**src/rtl/reg_bank_pkg.sv**
```systemverilog
// Shared select helpers for the register bank and the control unit.
package reg_bank_pkg;

    localparam int MAX_RPORTS = 4;
    localparam int MAX_SIZE   = 32;

    typedef logic [MAX_SIZE-1:0] sel_t;

    function automatic logic onehot_ok(input sel_t vec);
        return (vec != '0) && ((vec & (vec - sel_t'(1))) == '0);
    endfunction

    function automatic sel_t idx_to_onehot(input int unsigned idx);
        return sel_t'(1) << idx;
    endfunction

endpackage

```
**src/rtl/onehot_rd_port.sv**
```systemverilog
// One combinational read port: one-hot mux, write-through bypass and busy qualification.
module onehot_rd_port
    import reg_bank_pkg::*;
#(
    parameter int WIDTH = 8,
    parameter int SIZE  = 8
) (
    input  logic [SIZE-1:0][WIDTH-1:0] regs_i,
    input  logic [SIZE-1:0]            busy_i,
    input  logic [SIZE-1:0]            sel_i,
    input  logic [SIZE-1:0]            wsel_i,
    input  logic                       wen_i,
    input  logic [WIDTH-1:0]           wdata_i,
    output logic [WIDTH-1:0]           data_o,
    output logic                       rvalid_o,
    output logic                       multi_o
);

    logic [WIDTH-1:0] mux;
    logic             sel_oh;
    logic             hit;

    always_comb begin
        mux = '0;
        for (int i = 0; i < SIZE; i++) begin
            if (sel_i[i]) mux = mux | regs_i[i];
        end
    end

    assign sel_oh = onehot_ok(sel_t'(sel_i));
    // wsel_i arrives already masked, so writes to a hard-wired zero register never bypass
    assign hit      = wen_i && sel_oh && (sel_i == wsel_i);
    assign data_o   = !sel_oh ? '0 : (hit ? wdata_i : mux);
    assign rvalid_o = sel_oh && (((busy_i & sel_i) == '0) || hit);
    assign multi_o  = (sel_i != '0) && !sel_oh;

endmodule

```
**src/rtl/reg_bank_mp.sv**
```systemverilog
// Multi-port one-hot register bank with write-through bypass, busy scoreboard,
// optional zero register and sticky select-error flag.
module reg_bank_mp
    import reg_bank_pkg::*;
#(
    parameter int WIDTH    = 8,
    parameter int SIZE     = 8,
    parameter int RPORTS   = 2,
    parameter int ZERO_REG = 0
) (
    input  logic                     clk,
    input  logic                     reset,
    input  logic                     enable,
    input  logic [WIDTH-1:0]         in,
    input  logic [SIZE-1:0]          selectW,
    input  logic [SIZE-1:0]          reserve,
    input  logic [RPORTS*SIZE-1:0]   selectR,
    output logic [RPORTS*WIDTH-1:0]  out,
    output logic [RPORTS-1:0]        rvalid,
    output logic [SIZE-1:0]          busy,
    output logic                     sel_err
);

    localparam logic [SIZE-1:0] KEEP_MASK = (ZERO_REG != 0) ? ~SIZE'(1) : '1;

    logic [SIZE-1:0][WIDTH-1:0] regs_q, regs_d;
    logic [SIZE-1:0]            busy_q, busy_d;
    logic                       sel_err_q, sel_err_d;

    logic            wr_oh, wr_multi, res_oh, res_multi;
    logic [SIZE-1:0] wr_sel, res_sel;
    logic [RPORTS-1:0] rd_multi;

    assign wr_oh     = onehot_ok(sel_t'(selectW));
    assign wr_multi  = (selectW != '0) && !wr_oh;
    assign wr_sel    = (enable && wr_oh) ? (selectW & KEEP_MASK) : '0;
    assign res_oh    = onehot_ok(sel_t'(reserve));
    assign res_multi = (reserve != '0) && !res_oh;
    assign res_sel   = res_oh ? (reserve & KEEP_MASK) : '0;

    for (genvar p = 0; p < RPORTS; p++) begin : g_rd
        onehot_rd_port #(
            .WIDTH (WIDTH),
            .SIZE  (SIZE)
        ) u_rd (
            .regs_i   (regs_q),
            .busy_i   (busy_q),
            .sel_i    (selectR[p*SIZE +: SIZE]),
            .wsel_i   (wr_sel),
            .wen_i    (|wr_sel),
            .wdata_i  (in),
            .data_o   (out[p*WIDTH +: WIDTH]),
            .rvalid_o (rvalid[p]),
            .multi_o  (rd_multi[p])
        );
    end

    always_comb begin
        regs_d = regs_q;
        for (int i = 0; i < SIZE; i++) begin
            if (wr_sel[i]) regs_d[i] = in;
        end
        // reserve is OR-ed after the writeback clear so it wins on the same register
        busy_d    = (busy_q & ~wr_sel) | res_sel;
        sel_err_d = sel_err_q | wr_multi | res_multi | (|rd_multi);
    end

    always_ff @(posedge clk) begin
        if (reset) begin
            regs_q    <= '0;
            busy_q    <= '0;
            sel_err_q <= 1'b0;
        end else begin
            regs_q    <= regs_d;
            busy_q    <= busy_d;
            sel_err_q <= sel_err_d;
        end
    end

    assign busy    = busy_q;
    assign sel_err = sel_err_q;

endmodule
```
**config.mk**
```make
export PLATFORM = asap7
export DESIGN_NAME = reg_bank_mp
export DESIGN_NICKNAME = d
export VERILOG_FILES = /design/src/rtl/reg_bank_pkg.sv /design/src/rtl/onehot_rd_port.sv /design/src/rtl/reg_bank_mp.sv
export SDC_FILE = /design/constraint.sdc
export NUM_CORES = 1
export LEC_CHECK = 0
export ABC_AREA = 1
export BUFFER_PORTS_ARGS = -buffer_cell BUFx2_ASAP7_75t_R
export CELL_PAD_IN_SITES_DETAIL_PLACEMENT = 1
export CELL_PAD_IN_SITES_GLOBAL_PLACEMENT = 1
export CORE_MARGIN = 1.2
export CORE_UTILIZATION = 45
export CORNER = BC
export DETAILED_ROUTE_END_ITERATION = 10
export MAX_ROUTING_LAYER = M5
export PLACE_DENSITY_LB_ADDON = 0.25
export SYNTH_ARGS = -nofsm -noshare
export SYNTH_HDL_FRONTEND = slang
export SYNTH_SLANG_ARGS = --single-unit
```
**constraint.sdc**
```tcl
# times in ps, capacitances in fF
create_clock -name clk -period 700 [get_ports clk]
set_input_delay 105 -clock clk [delete_from_list [all_inputs] [get_ports clk]]
set_output_delay 105 -clock clk [all_outputs]
set_load 1 [all_outputs]
```
# Word-level counts from Yosys, hierarchy flattened
# Index checks and enable logic that the tools add are counted.
[word_totals]
word_cells = 97
out_inout_bits = 27
input_bits = 43
regBits = 73
[classes]
n_eq_ne = 2
n_reduce_logical = 33
muxes = 22
bitwise = 26
add_sub_neg = 4
[op_table]
columns = ["operator", "n"]
rows = [
  ["$mux W8", 22],
  ["$and A8 B32 Y32", 4],
  ["$logic_not A32 Y1", 4],
  ["$or A8 B8 Y8", 15],
  ["$sub A8 B1 Y9 const B", 4],
  ["$reduce_bool A8 Y1", 4],
  ["$and A8 B8 Y8", 3],
  ["$eq A8 B8 Y1", 2],
  ["$logic_not A8 Y1", 2],
  ["$logic_and A1 B1 Y1", 15],
  ["$not A8 Y8", 1],
  ["$reduce_or A8 Y1", 1],
  ["$logic_not A1 Y1", 4],
  ["$or A1 B1 Y1", 3],
  ["$logic_or A1 B1 Y1", 2],
  ["$reduce_or A2 Y1", 1],
]

# Longest topological paths before layout
# Gate-level depths: netlist (run 1).
[depth]
ltp_word = 17
ltp_mapped = 16
ltp_nobuf = 14

# Cells and area by module
# Synthesis (run 1) repeated with hierarchy kept, for this count alone.
[unflattened]
cells_unflattened = 784
area_unflattened_um2 = 99.640
[modules_own_cells]
columns = ["module", "area_per_inst_um2", "seq_area_each_um2", "cells_each", "instances"]
rows = [
  ["reg_bank_mp", 61.994, 21.287, 456, 1],
  ["onehot_rd_port (g_rd[0].u_rd)", 18.837, 0.000, 164, 1],
  ["onehot_rd_port (g_rd[1].u_rd)", 18.808, 0.000, 164, 1],
]

# Least setup slack after synthesis (run 1)
# No wires, ideal clock.
[synth_timing]
path_kind = "input port to output port"
startpoint = "input selectW[2]"
endpoint = "output out[14]"
t_arrival_ps = 333.3
setup_slack_ps = 261.7
cell_stages = 16
required_time_ps = 595.0
n_path_buf = 4
path_cell_list = "BUFx6f > NOR2x2 > NAND2x2 > OAI21x1 > NAND3x2 > NOR2x2 > BUFx12f > NAND2x2 > BUFx12f > XOR2x1 > NAND2x1 > NOR2x1 > NAND2x2 > BUFx12f > AND2x4 > NOR2x2"
[synth_between]
elab_chain_len = 11
word_cells_on_any_way = 13
[synth_lines]
columns = ["element", "line", "source"]
rows = [
  ["start: declaration", "reg_bank_mp.sv:15", "input logic [SIZE-1:0] selectW,"],
  ["$sub A8 B1 Y9", "reg_bank_pkg.sv:10", "return (vec != '0) && ((vec & (vec - sel_t'(1))) == '0);"],
  ["$and A8 B32 Y32", "reg_bank_pkg.sv:10", ""],
  ["$logic_not A32 Y1", "reg_bank_pkg.sv:10", ""],
  ["$logic_and A1 B1 Y1", "reg_bank_pkg.sv:10", ""],
  ["$logic_and A1 B1 Y1", "reg_bank_mp.sv:36", "assign wr_sel = (enable && wr_oh) ? (selectW & KEEP_MASK) : '0;"],
  ["$mux W8 (*)", "reg_bank_mp.sv:36", ""],
  ["$reduce_or A8 Y1", "reg_bank_mp.sv:50", ".wen_i (|wr_sel),"],
  ["$logic_and A1 B1 Y1", "onehot_rd_port.sv:32", "assign hit = wen_i && sel_oh && (sel_i == wsel_i);"],
  ["$logic_and A1 B1 Y1 (*)", "onehot_rd_port.sv:32", ""],
  ["$mux W8 (*) (2 in a row)", "onehot_rd_port.sv:33", "assign data_o = !sel_oh ? '0 : (hit ? wdata_i : mux);"],
  ["end: declaration", "reg_bank_mp.sv:18", "output logic [RPORTS*WIDTH-1:0] out,"],
]
# Mark *: on every way between the ends. The rest lies on a longest branch, timed or not.

# Worst setup path after layout (run 1)
[layout_timing]
startpoint = "input selectW[2]"
endpoint = "output out[5]"
# The elaborated chain is that of the path after synthesis.

==> impl_metrics.env, run 1 <==
export IMPL_status="finished, final reports clean"
export IMPL_cts_num_sinks=73
export IMPL_h_tree_depth=3
export IMPL_insertion_delay_ps=48
export IMPL_cts_setup_buffers=0
export IMPL_ys_seq_area_share_pct=26.4
export IMPL_async_flop_share_pct=0
export IMPL_vias_per_cell=7.75
export IMPL_synth_fp_nets=711
export IMPL_grt_pass1_wl_um=3240
export IMPL_design_area_um2=85.5
export IMPL_cp_num_buf_inv=2
export IMPL_crit_fanout=20
export IMPL_first_global_vias=5744
export IMPL_die_width_um=15.8
export IMPL_cpPeakStageDelay_ps=77
export IMPL_rows=49
export IMPL_synth_ff_type="DFFHQNx1"
export IMPL_synth_cell_types=38
export IMPL_die_y_um=15.8
export IMPL_ys_seq_elements=73
export IMPL_drtIter0Drc=146
export IMPL_cts_buffer_depth=2
export IMPL_drv_slew=0
export IMPL_ios=70
export IMPL_num_vias=6214
export IMPL_worst_pin_slew_ps=163
export IMPL_max_freq_mhz=1740
export IMPL_power_density_mw_per_mm2=3760
export IMPL_path_class="input port to primary output"
export IMPL_ant_nets=0
export IMPL_cts_buffers=9
export IMPL_fin_tns_setup_ps=0
export IMPL_tritoncts="built"
export IMPL_clock_skew_ps=0
export IMPL_cts_resized=0
export IMPL_dr_pass1_iters=4
export IMPL_finalHoldViolations=0
export IMPL_gp_congestion=0.729
export IMPL_holdBufCountCts=0
export IMPL_synth_area_per_cell_um2=0.121
export IMPL_nNetsFinal=742
export IMPL_syn_area_um2=80.7
export IMPL_dpl_cell_area_um2=83.8
export IMPL_synth_warnings=1
export IMPL_max_vdd_ir_drop_v=0.00143
export IMPL_startpoint_type="input port"
export IMPL_portBuffers=69
export IMPL_fp_dieArea_um2=249
export IMPL_comb_power_share_pct=16.4
export IMPL_p_clk_share_pct=34.2
export IMPL_p_sw_w=0.0000959
export IMPL_crit_family="simple AND/OR/NAND/NOR gates"
export IMPL_wl_um=2150
export IMPL_crit_path_top_delay_cell="NAND2x1"
export IMPL_cap_viol_max_count=0
export IMPL_p_total_w=0.000322
export IMPL_gr_total_overflow=0
export IMPL_syn_to_final_growth_pct=6.04
export IMPL_p_seq_share_pct=49.4
export IMPL_drive_gt1_share_pct=37.2
export IMPL_endpoint_kind="primary output"
export IMPL_post_drt_wl_per_cell_um=2.68
export IMPL_insertedDiodeCount=0
export IMPL_grt_setup_unrepaired="no"
export IMPL_path_clk_slew_ps=18
export IMPL_fin_crit_ps=573
export IMPL_drc=0
export IMPL_grt_total_usage_pct=13.7
export IMPL_grt_max_degree=70
export IMPL_path_cells="BUFx2 -> NOR2x2 -> NAND2x2 -> AOI21x1 -> NAND3x2 -> NOR2x2 -> NAND2x1 -> XOR2x2 -> NAND2x1 -> NOR2x1 -> NAND2x2 -> AND2x2 -> NOR2x1 -> BUFx2"
export IMPL_timing_final_crit_share_pct=81.9
export IMPL_power_leakage_nw=58.2
export IMPL_cp_required_ps=595
export IMPL_cts_root_buf="BUFx4"
export IMPL_cp_arrival_ps=468
export IMPL_p_int_w=0.000226
export IMPL_p_sw_share_pct=29.8
export IMPL_slew_limit_headroom_pct=49.1
export IMPL_initial_core_util_pct=45.7
export IMPL_hold_class="register to register"
export IMPL_hpwlAfterDp_um=1630
export IMPL_synthCells=668
export IMPL_setup_viol=0
export IMPL_coreArea_um2=176
area by class of cell:
type	count	area [um^2]
Clock buffer	13	1.41
Clock inverter	3	0.277
Fill cell	1217	90.9
Inverter	98	4.34
Multi-Input combinational cell	447	50.2
Sequential cell	73	21.3
Tap cell	98	2.86
Timing Repair Buffer	70	5.12
logic make-up after synthesis:
family          count (synthesis)  share of synthesized area (%)
compound gates                202                           30.0
xor+xnor                       20                           4.05
fa+ha+maj                       1                          0.163
flops                          73                           26.4
buf+inv                       148                           11.3
simple gates                  224                           28.0
flip-flops by register name (all words and copies together) (netlist names):
register / count
regs_q: 64
busy: 8
sel_err: 1
power by group through the flow:
stage	clock [W]	combinational, W	sequential, W
2_1_floorplan	0	0.0000427	0.000165
6_report	0.000110	0.0000528	0.000159
3_3_place_gp	0	0.0000520	0.000165
5_1_grt	0.000116	0.0000547	0.000159
3_5_place_dp	0	0.0000524	0.000165
4_1_cts	0.000111	0.0000526	0.000159
routing by layer:
layer / GRT usage [%] / vias to the layer above / routed length, um
M6: - / 0 / 0
M3: 20.4 / 360 / 977
M1: - / 2287 / -
M5: 3.25 / 0 / 99
M7: - / - / 0
M2: 26.2 / 3488 / 912
M4: 1.60 / 79 / 160
per-stage QoR:
stage / hold WS [ps] / std cells / worst slack (ps) / util [%]
3_3_place_gp: 47.4 / 786 / 136 / 47.5
5_1_grt: 50.7 / 802 / 111 / 48.5
4_1_cts: 48.6 / 802 / 128 / 48.5
3_5_place_dp: 48.2 / 786 / 129 / 47.5
6_report: 48.2 / 802 / 127 / 48.5
2_1_floorplan: 44.3 / 668 / 262 / -
final timing paths:
check	from	endpoint	slack (ps)	depth (start not counted)
max	selectW[2]	out[5]	127	14
min	busy[5]	busy[5]	48	2
max reg2reg	regs_q[11]	regs_q[11]	602	3
min reg2reg	busy[5]	busy[5]	48	2
Yosys cell counts, types with 12 or more instances:
master | n | area [um^2]
AND2x2 | 25 | 2.19
AO22x1 | 12 | 1.57
AOI21x1 | 16 | 1.87
AOI22x1 | 27 | 3.94
BUFx2 | 37 | 2.70
DFFHQNx1 | 73 | 21.3
INVx1 | 95 | 4.16
NAND2x1 | 96 | 8.40
NOR2x1 | 40 | 3.50
NOR2x2 | 16 | 2.33
OA211x2 | 43 | 5.02
OA21x2 | 47 | 4.80
OAI21x1 | 28 | 3.27
XOR2x2 | 14 | 2.25
layout by cell type (no fill, tap or decap), types with 3 or more instances in the layout:
cell and instances:
NAND2x1 96, DFFHQNx1 73, NOR3x1 4, AND2x2 25, XOR2x1 4, NAND3x1 7
AO22x1 12, OAI22x1 4, OA21x2 47, NOR2x2 16, OR4x1 6, XOR2x2 14
AOI21x1 16, AND5x1 10, BUFx2 71, BUFx4 9, NOR2x1 40, OR2x2 3
AO221x1 8, INVx1 95, NAND2x2 10, OA22x2 9, AOI22x1 27, OA211x2 43
AO21x1 8, OAI21x1 28
worst min-delay path: cells and delay by family, from the launching register on:
kind / cells / cell delay (ps)
AOI/OAI and AO/OA: 2 / 21
DFF: 1 / 40
No activity file was read; power rests on OpenSTA's default activity.
==> inputs of run 2 (changes only) <==
clock period = 582 ps   (was 700 ps; I/O delays follow)
==> impl_metrics.env, run 2 (same netlist as run 1, synthesis figures left out) <==
export IMPL_top_register="regs_q"
export IMPL_initial_core_util_pct=45.7
export IMPL_comb_power_share_pct=15.6
export IMPL_final_cells=803
export IMPL_portBuffers=69
export IMPL_worst_pin_slew_ps=136
export IMPL_fillCellCount=1243
export IMPL_cts_resized=0
export IMPL_hold_class="register to register"
export IMPL_grt_setup_unrepaired="no"
export IMPL_hpwlAfterDp_um=1640
export IMPL_startpoint_type="input port"
export IMPL_grt_pass1_wl_um=3290
export IMPL_grt_total_usage_pct=13.9
export IMPL_syn_to_final_growth_pct=6.81
export IMPL_largest_reg_flops=64
export IMPL_crit_fanout=20
export IMPL_place_ws_ps=83.2
export IMPL_gr_total_overflow=0
export IMPL_holdBufCountCts=0
export IMPL_ant_nets=0
export IMPL_cts_buffers=9
export IMPL_drive_gt1_share_pct=37.3
export IMPL_die_width_um=15.8
export IMPL_cap_viol_max_count=0
export IMPL_p_seq_share_pct=46.6
export IMPL_insertion_delay_ps=48
export IMPL_h_tree_depth=3
export IMPL_p_sw_w=0.000129
export IMPL_nNetsFinal=743
export IMPL_vias_per_cell=7.65
export IMPL_fin_tns_setup_ps=0
export IMPL_status="finished, final reports clean"
export IMPL_cts_root_buf="BUFx4"
export IMPL_num_vias=6141
export IMPL_place_inst=787
export IMPL_drc=0
export IMPL_tritoncts="built"
export IMPL_p_clk_share_pct=37.8
export IMPL_path_class="input port to primary output"
export IMPL_max_vdd_ir_drop_v=0.00185
export IMPL_max_freq_mhz=1990
export IMPL_layout_common_cells="NAND2x1 (96), INVx1 (95), DFFHQNx1 (73)"
export IMPL_fp_dieArea_um2=249
export IMPL_drv_slew=0
export IMPL_path_clk_slew_ps=20
export IMPL_dr_pass1_iters=4
export IMPL_gp_congestion=0.705
export IMPL_cts_num_sinks=73
export IMPL_cts_buffer_depth=2
export IMPL_wl_um=2170
export IMPL_cts_setup_buffers=0
export IMPL_coreArea_um2=176
export IMPL_layout_commonest_cell="NAND2x1"
export IMPL_first_global_vias=5842
export IMPL_slew_limit_headroom_pct=57.5
export IMPL_ios=70
export IMPL_hold_slack_ps=47.9
export IMPL_cp_required_ps=495
export IMPL_rows=49
export IMPL_post_drt_wl_per_cell_um=2.70
export IMPL_setup_viol=0
export IMPL_seq_area_um2=21.3
export IMPL_p_int_w=0.000280
export IMPL_power_leakage_nw=58.8
export IMPL_wl_m2_um=915
export IMPL_timing_final_crit_share_pct=86.2
export IMPL_power_density_mw_per_mm2=4740
export IMPL_grt_max_degree=70
export IMPL_fin_crit_ps=502
export IMPL_cp_arrival_ps=414
export IMPL_insertedDiodeCount=0
export IMPL_drtIter0Drc=201
export IMPL_p_sw_share_pct=31.5
export IMPL_wl_m4_um=185
export IMPL_clock_skew_ps=0
export IMPL_multi_input_area_um2=50.2
export IMPL_dr_wl_m3_um=981
export IMPL_setup_slack_ps=80.3
export IMPL_endpoint_kind="primary output"
export IMPL_die_y_um=15.8
export IMPL_finalHoldViolations=0
## run 2: changes by cell type in the layout (fill, tap and decap cells not counted)
cell          previous run  this run
BUFx12                   1         0
BUFx2                   71        69
BUFx24                   0         1
BUFx3                    1         2
BUFx4f                   1         0
CKINVDCx5p33             0         1
INVx3                    2         1
INVx5                    2         4
INVx8                    0         1
## run 2: final timing paths
path / start / to / slack [ps] / cells after the start
hold reg to reg: busy[1] / busy[1] / 48 / 2
setup reg to reg: busy[3] / busy[3] / 483 / 4
hold / removal: busy[1] / busy[1] / 48 / 2
setup / recovery: selectW[2] / out[5] / 80 / 14
## run 2: final cells by class
class,instances,area share [%]
clock inverters,6,1.02
repair buffers,71,6.04
flip-flops and latches,73,24.7
multi-input cells,447,58.3
clock buffers,10,1.57
well taps,98,3.32
inverters,98,5.04
## run 2: layer usage
layer / vias up / global-route usage [%] / part of all wire (%)
M1: 2291 / - / -
M2: 3420 / 26.3 / 42
M3: 354 / 20.5 / 45
M4: 76 / 2.87 / 8.5
M5: 0 / 2.24 / 4.0
M6: 0 / - / 0
M7: - / - / 0
## run 2: power by group through the flow
stage	sequential (W)	clock, W	combinational, W
after detailed placement	0.000198	0	0.0000634
after global routing	0.000191	0.000162	0.0000662
after global placement	0.000198	0	0.0000627
final	0.000191	0.000154	0.0000638
after CTS	0.000191	0.000155	0.0000635
after floorplan	0.000198	0	0.0000514
## run 2: stage by stage
stage / total power, W / instance area [um^2] / util (%)
2_1_floorplan: 0.000250 / 80.7 / -
3_3_place_gp: 0.000261 / 83.9 / 47.6
3_5_place_dp: 0.000262 / 83.9 / 47.6
4_1_cts: 0.000409 / 86.2 / 48.8
5_1_grt: 0.000418 / 86.2 / 48.8
6_report: 0.000409 / 86.2 / 48.8
## run 2: worst max-delay path: stages
cell and delay (ps):
BUFx2 23, NOR2x2 16, NAND2x2 16, AOI21x1 16, NAND3x2 26, NOR2x2 34
NAND2x2 49, XOR2x2 36, NAND2x1 9, NOR2x1 11, NAND2x2 32, AND2x2 22
NOR2x1 8, BUFx2 15
==> inputs of run 3 (changes only) <==
ABC_AREA = 0   (was 1)
SETUP_SLACK_MARGIN = 10.0   (was unset)
==> impl_metrics.env, run 3 <==
export IMPL_synth_warnings=1
export IMPL_fillCellCount=1088
export IMPL_cts_setup_buffers=0
export IMPL_async_flop_share_pct=0
export IMPL_portBuffers=69
export IMPL_endpoint_kind="primary output"
export IMPL_fin_tns_setup_ps=0
export IMPL_largest_reg_flops=64
export IMPL_cap_viol_max_count=0
export IMPL_power_density_mw_per_mm2=5340
export IMPL_synth_fp_nets=625
export IMPL_synth_cell_types=35
export IMPL_top_register="regs_q"
export IMPL_yosys_top_cells_area="DFFHQNx1 (30%), OA211x2 (14%), AO22x1 (9.0%)"
export IMPL_startpoint_type="input port"
export IMPL_layout_commonest_cell="INVx1"
export IMPL_insertion_delay_ps=48
export IMPL_path_class="input port to primary output"
export IMPL_cp_arrival_ps=418
export IMPL_syn_area_um2=71.5
export IMPL_cp_num_buf_inv=3
export IMPL_cts_buffers=9
export IMPL_finalHoldViolations=0
export IMPL_synth_ff_type="DFFHQNx1"
export IMPL_drv_slew=0
export IMPL_timing_final_crit_share_pct=86.8
export IMPL_layout_common_cells="INVx1 (89), OA211x2 (84), DFFHQNx1 (73)"
export IMPL_grt_setup_unrepaired="no"
export IMPL_max_vdd_ir_drop_v=0.00156
export IMPL_path_cells="BUFx2 -> OR5x1 -> OA21x2 -> OR3x1 -> BUFx3 -> XNOR2x1 -> OR5x1 -> NAND2x1 -> OA211x2 -> BUFx2"
export IMPL_num_vias=6032
export IMPL_hold_class="input port to register"
export IMPL_dr_pass1_iters=4
export IMPL_ant_nets=0
export IMPL_grt_pass1_wl_um=3040
export IMPL_cts_num_sinks=73
export IMPL_gr_total_overflow=0
export IMPL_cts_buffer_depth=2
export IMPL_setup_slack_ps=76.8
export IMPL_slew_limit_headroom_pct=59.1
export IMPL_clock_skew_ps=0
export IMPL_gp_congestion=0.621
export IMPL_setup_viol=0
export IMPL_synth_common_cells="INVx1 (89), OA211x2 (84), DFFHQNx1 (73)"
export IMPL_rows=46
export IMPL_holdBufCountCts=0
export IMPL_wl_m2_um=734
export IMPL_drtIter0Drc=136
export IMPL_nNetsFinal=656
export IMPL_tritoncts="built"
export IMPL_seq_area_um2=21.3
export IMPL_path_clk_slew_ps=19
export IMPL_grt_total_usage_pct=14.1
export IMPL_fp_dieArea_um2=225
export IMPL_power_leakage_nw=51.0
export IMPL_ios=70
export IMPL_hpwlAfterDp_um=1360
export IMPL_yosys_area_top_type="DFFHQNx1"
export IMPL_cts_root_buf="BUFx4"
export IMPL_cpPeakStageDelay_ps=80
export IMPL_worst_pin_slew_ps=131
export IMPL_coreArea_um2=156
export IMPL_wl_um=2020
export IMPL_crit_path_top_delay_cell="OR5x1"
export IMPL_crit_family="simple AND/OR/NAND/NOR gates"
export IMPL_synthCells=582
export IMPL_drive_gt1_share_pct=37.2
export IMPL_synth_most_common_cell="INVx1"
export IMPL_syn_to_final_growth_pct=8.32
export IMPL_die_width_um=15.0
export IMPL_status="finished, final reports clean"
export IMPL_place_ws_ps=80.8
export IMPL_insertedDiodeCount=0
export IMPL_first_global_vias=5631
export IMPL_synth_area_per_cell_um2=0.123
export IMPL_grt_max_degree=72
export IMPL_cp_required_ps=495
export IMPL_ys_seq_elements=73
export IMPL_cts_resized=0
export IMPL_wl_m4_um=220
export IMPL_drc=0
export IMPL_p_total_w=0.000413
export IMPL_die_y_um=15.0
export IMPL_synth_top_area_share_pct=29.8
export IMPL_ys_seq_area_share_pct=29.8
export IMPL_initial_core_util_pct=45.9
export IMPL_dr_wl_m3_um=981
export IMPL_vias_per_cell=8.50
export IMPL_max_freq_mhz=1980
export IMPL_crit_fanout=19
export IMPL_fin_crit_ps=505
export IMPL_post_drt_wl_per_cell_um=2.85
export IMPL_h_tree_depth=3
export IMPL_multi_input_area_um2=41.9
==> run 3: cell count changes after synthesis, moves of 15 or more <==
cell / change
AO22x1: +37
AO221x1: +20
OAI21x1: -23
NOR2x2: -16
OA21x2: -42
NAND2x1: -38
AOI22x1: -27
NOR2x1: -27
OA211x2: +41
OR4x1: +15
==> run 3: path summary, 6_finish.rpt <==
path                                  from    endpoint  slack, ps  cells after the start
worst max-delay path            selectW[3]     out[11]         77                     10
worst max register to register  regs_q[28]  regs_q[28]        491                      3
worst min-delay path                 reset     busy[5]         45                      2
worst min register to register     busy[1]     busy[1]         48                      2
==> run 3: area by class of cell <==
class                   instances  share of cell area, %
clock buffers                  13                   2.50
clock inverters                 3                  0.395
inverters                      89                   5.03
multi-input cells             366                   54.1
flip-flops and latches         73                   27.5
well taps                      92                   3.46
repair buffers                 74                   7.06
==> run 3: power breakdown <==
group | total, W | switching (W) | leakage, nW | internal, W
Clock | 0.000167 | 0.0000765 | 1.93 | 0.0000909
Combinational | 0.0000549 | 0.0000334 | 37.0 | 0.0000215
Sequential | 0.000191 | 0.000000775 | 12.0 | 0.000190
==> run 3: worst reg2reg max path: stages (launching register included) <==
cell and delay [ps]:
DFFHQNx1 38, INVx1 12, AO21x1 17, OA211x2 25
==> run 3: logic make-up (layout without fill, tap and decap cells) <==
logic type      after synthesis  in the layout  synth area share (%)
compound gates              202            202                  35.4
buf+inv                     143            179                  11.7
simple gates                141            141                  18.3
flops                        73             73                  29.8
xor+xnor                     15             15                  3.41
fa+ha+maj                     8              8                  1.47
==> run 3: layer usage <==
layer	part of all wire [%]	up-vias	GRT usage (%)
M5	4.3	0	3.29
M7	0	-	-
M4	11	92	3.55
M2	36	3337	23.4
M6	0	0	-
M3	48	440	22.4
M1	-	2163	-
==> run 3: metrics by stage <==
stage                     hold slack [ps]  std cells  instance area [um^2]  utilization (%)
after floorplan                      46.4        582                  71.5                -
after global placement               47.6        694                  75.2             48.3
after detailed placement             48.0        694                  75.2             48.3
after CTS                            43.6        710                  77.4             49.8
after global routing                 43.1        710                  77.4             49.8
final                                45.1        710                  77.4             49.8
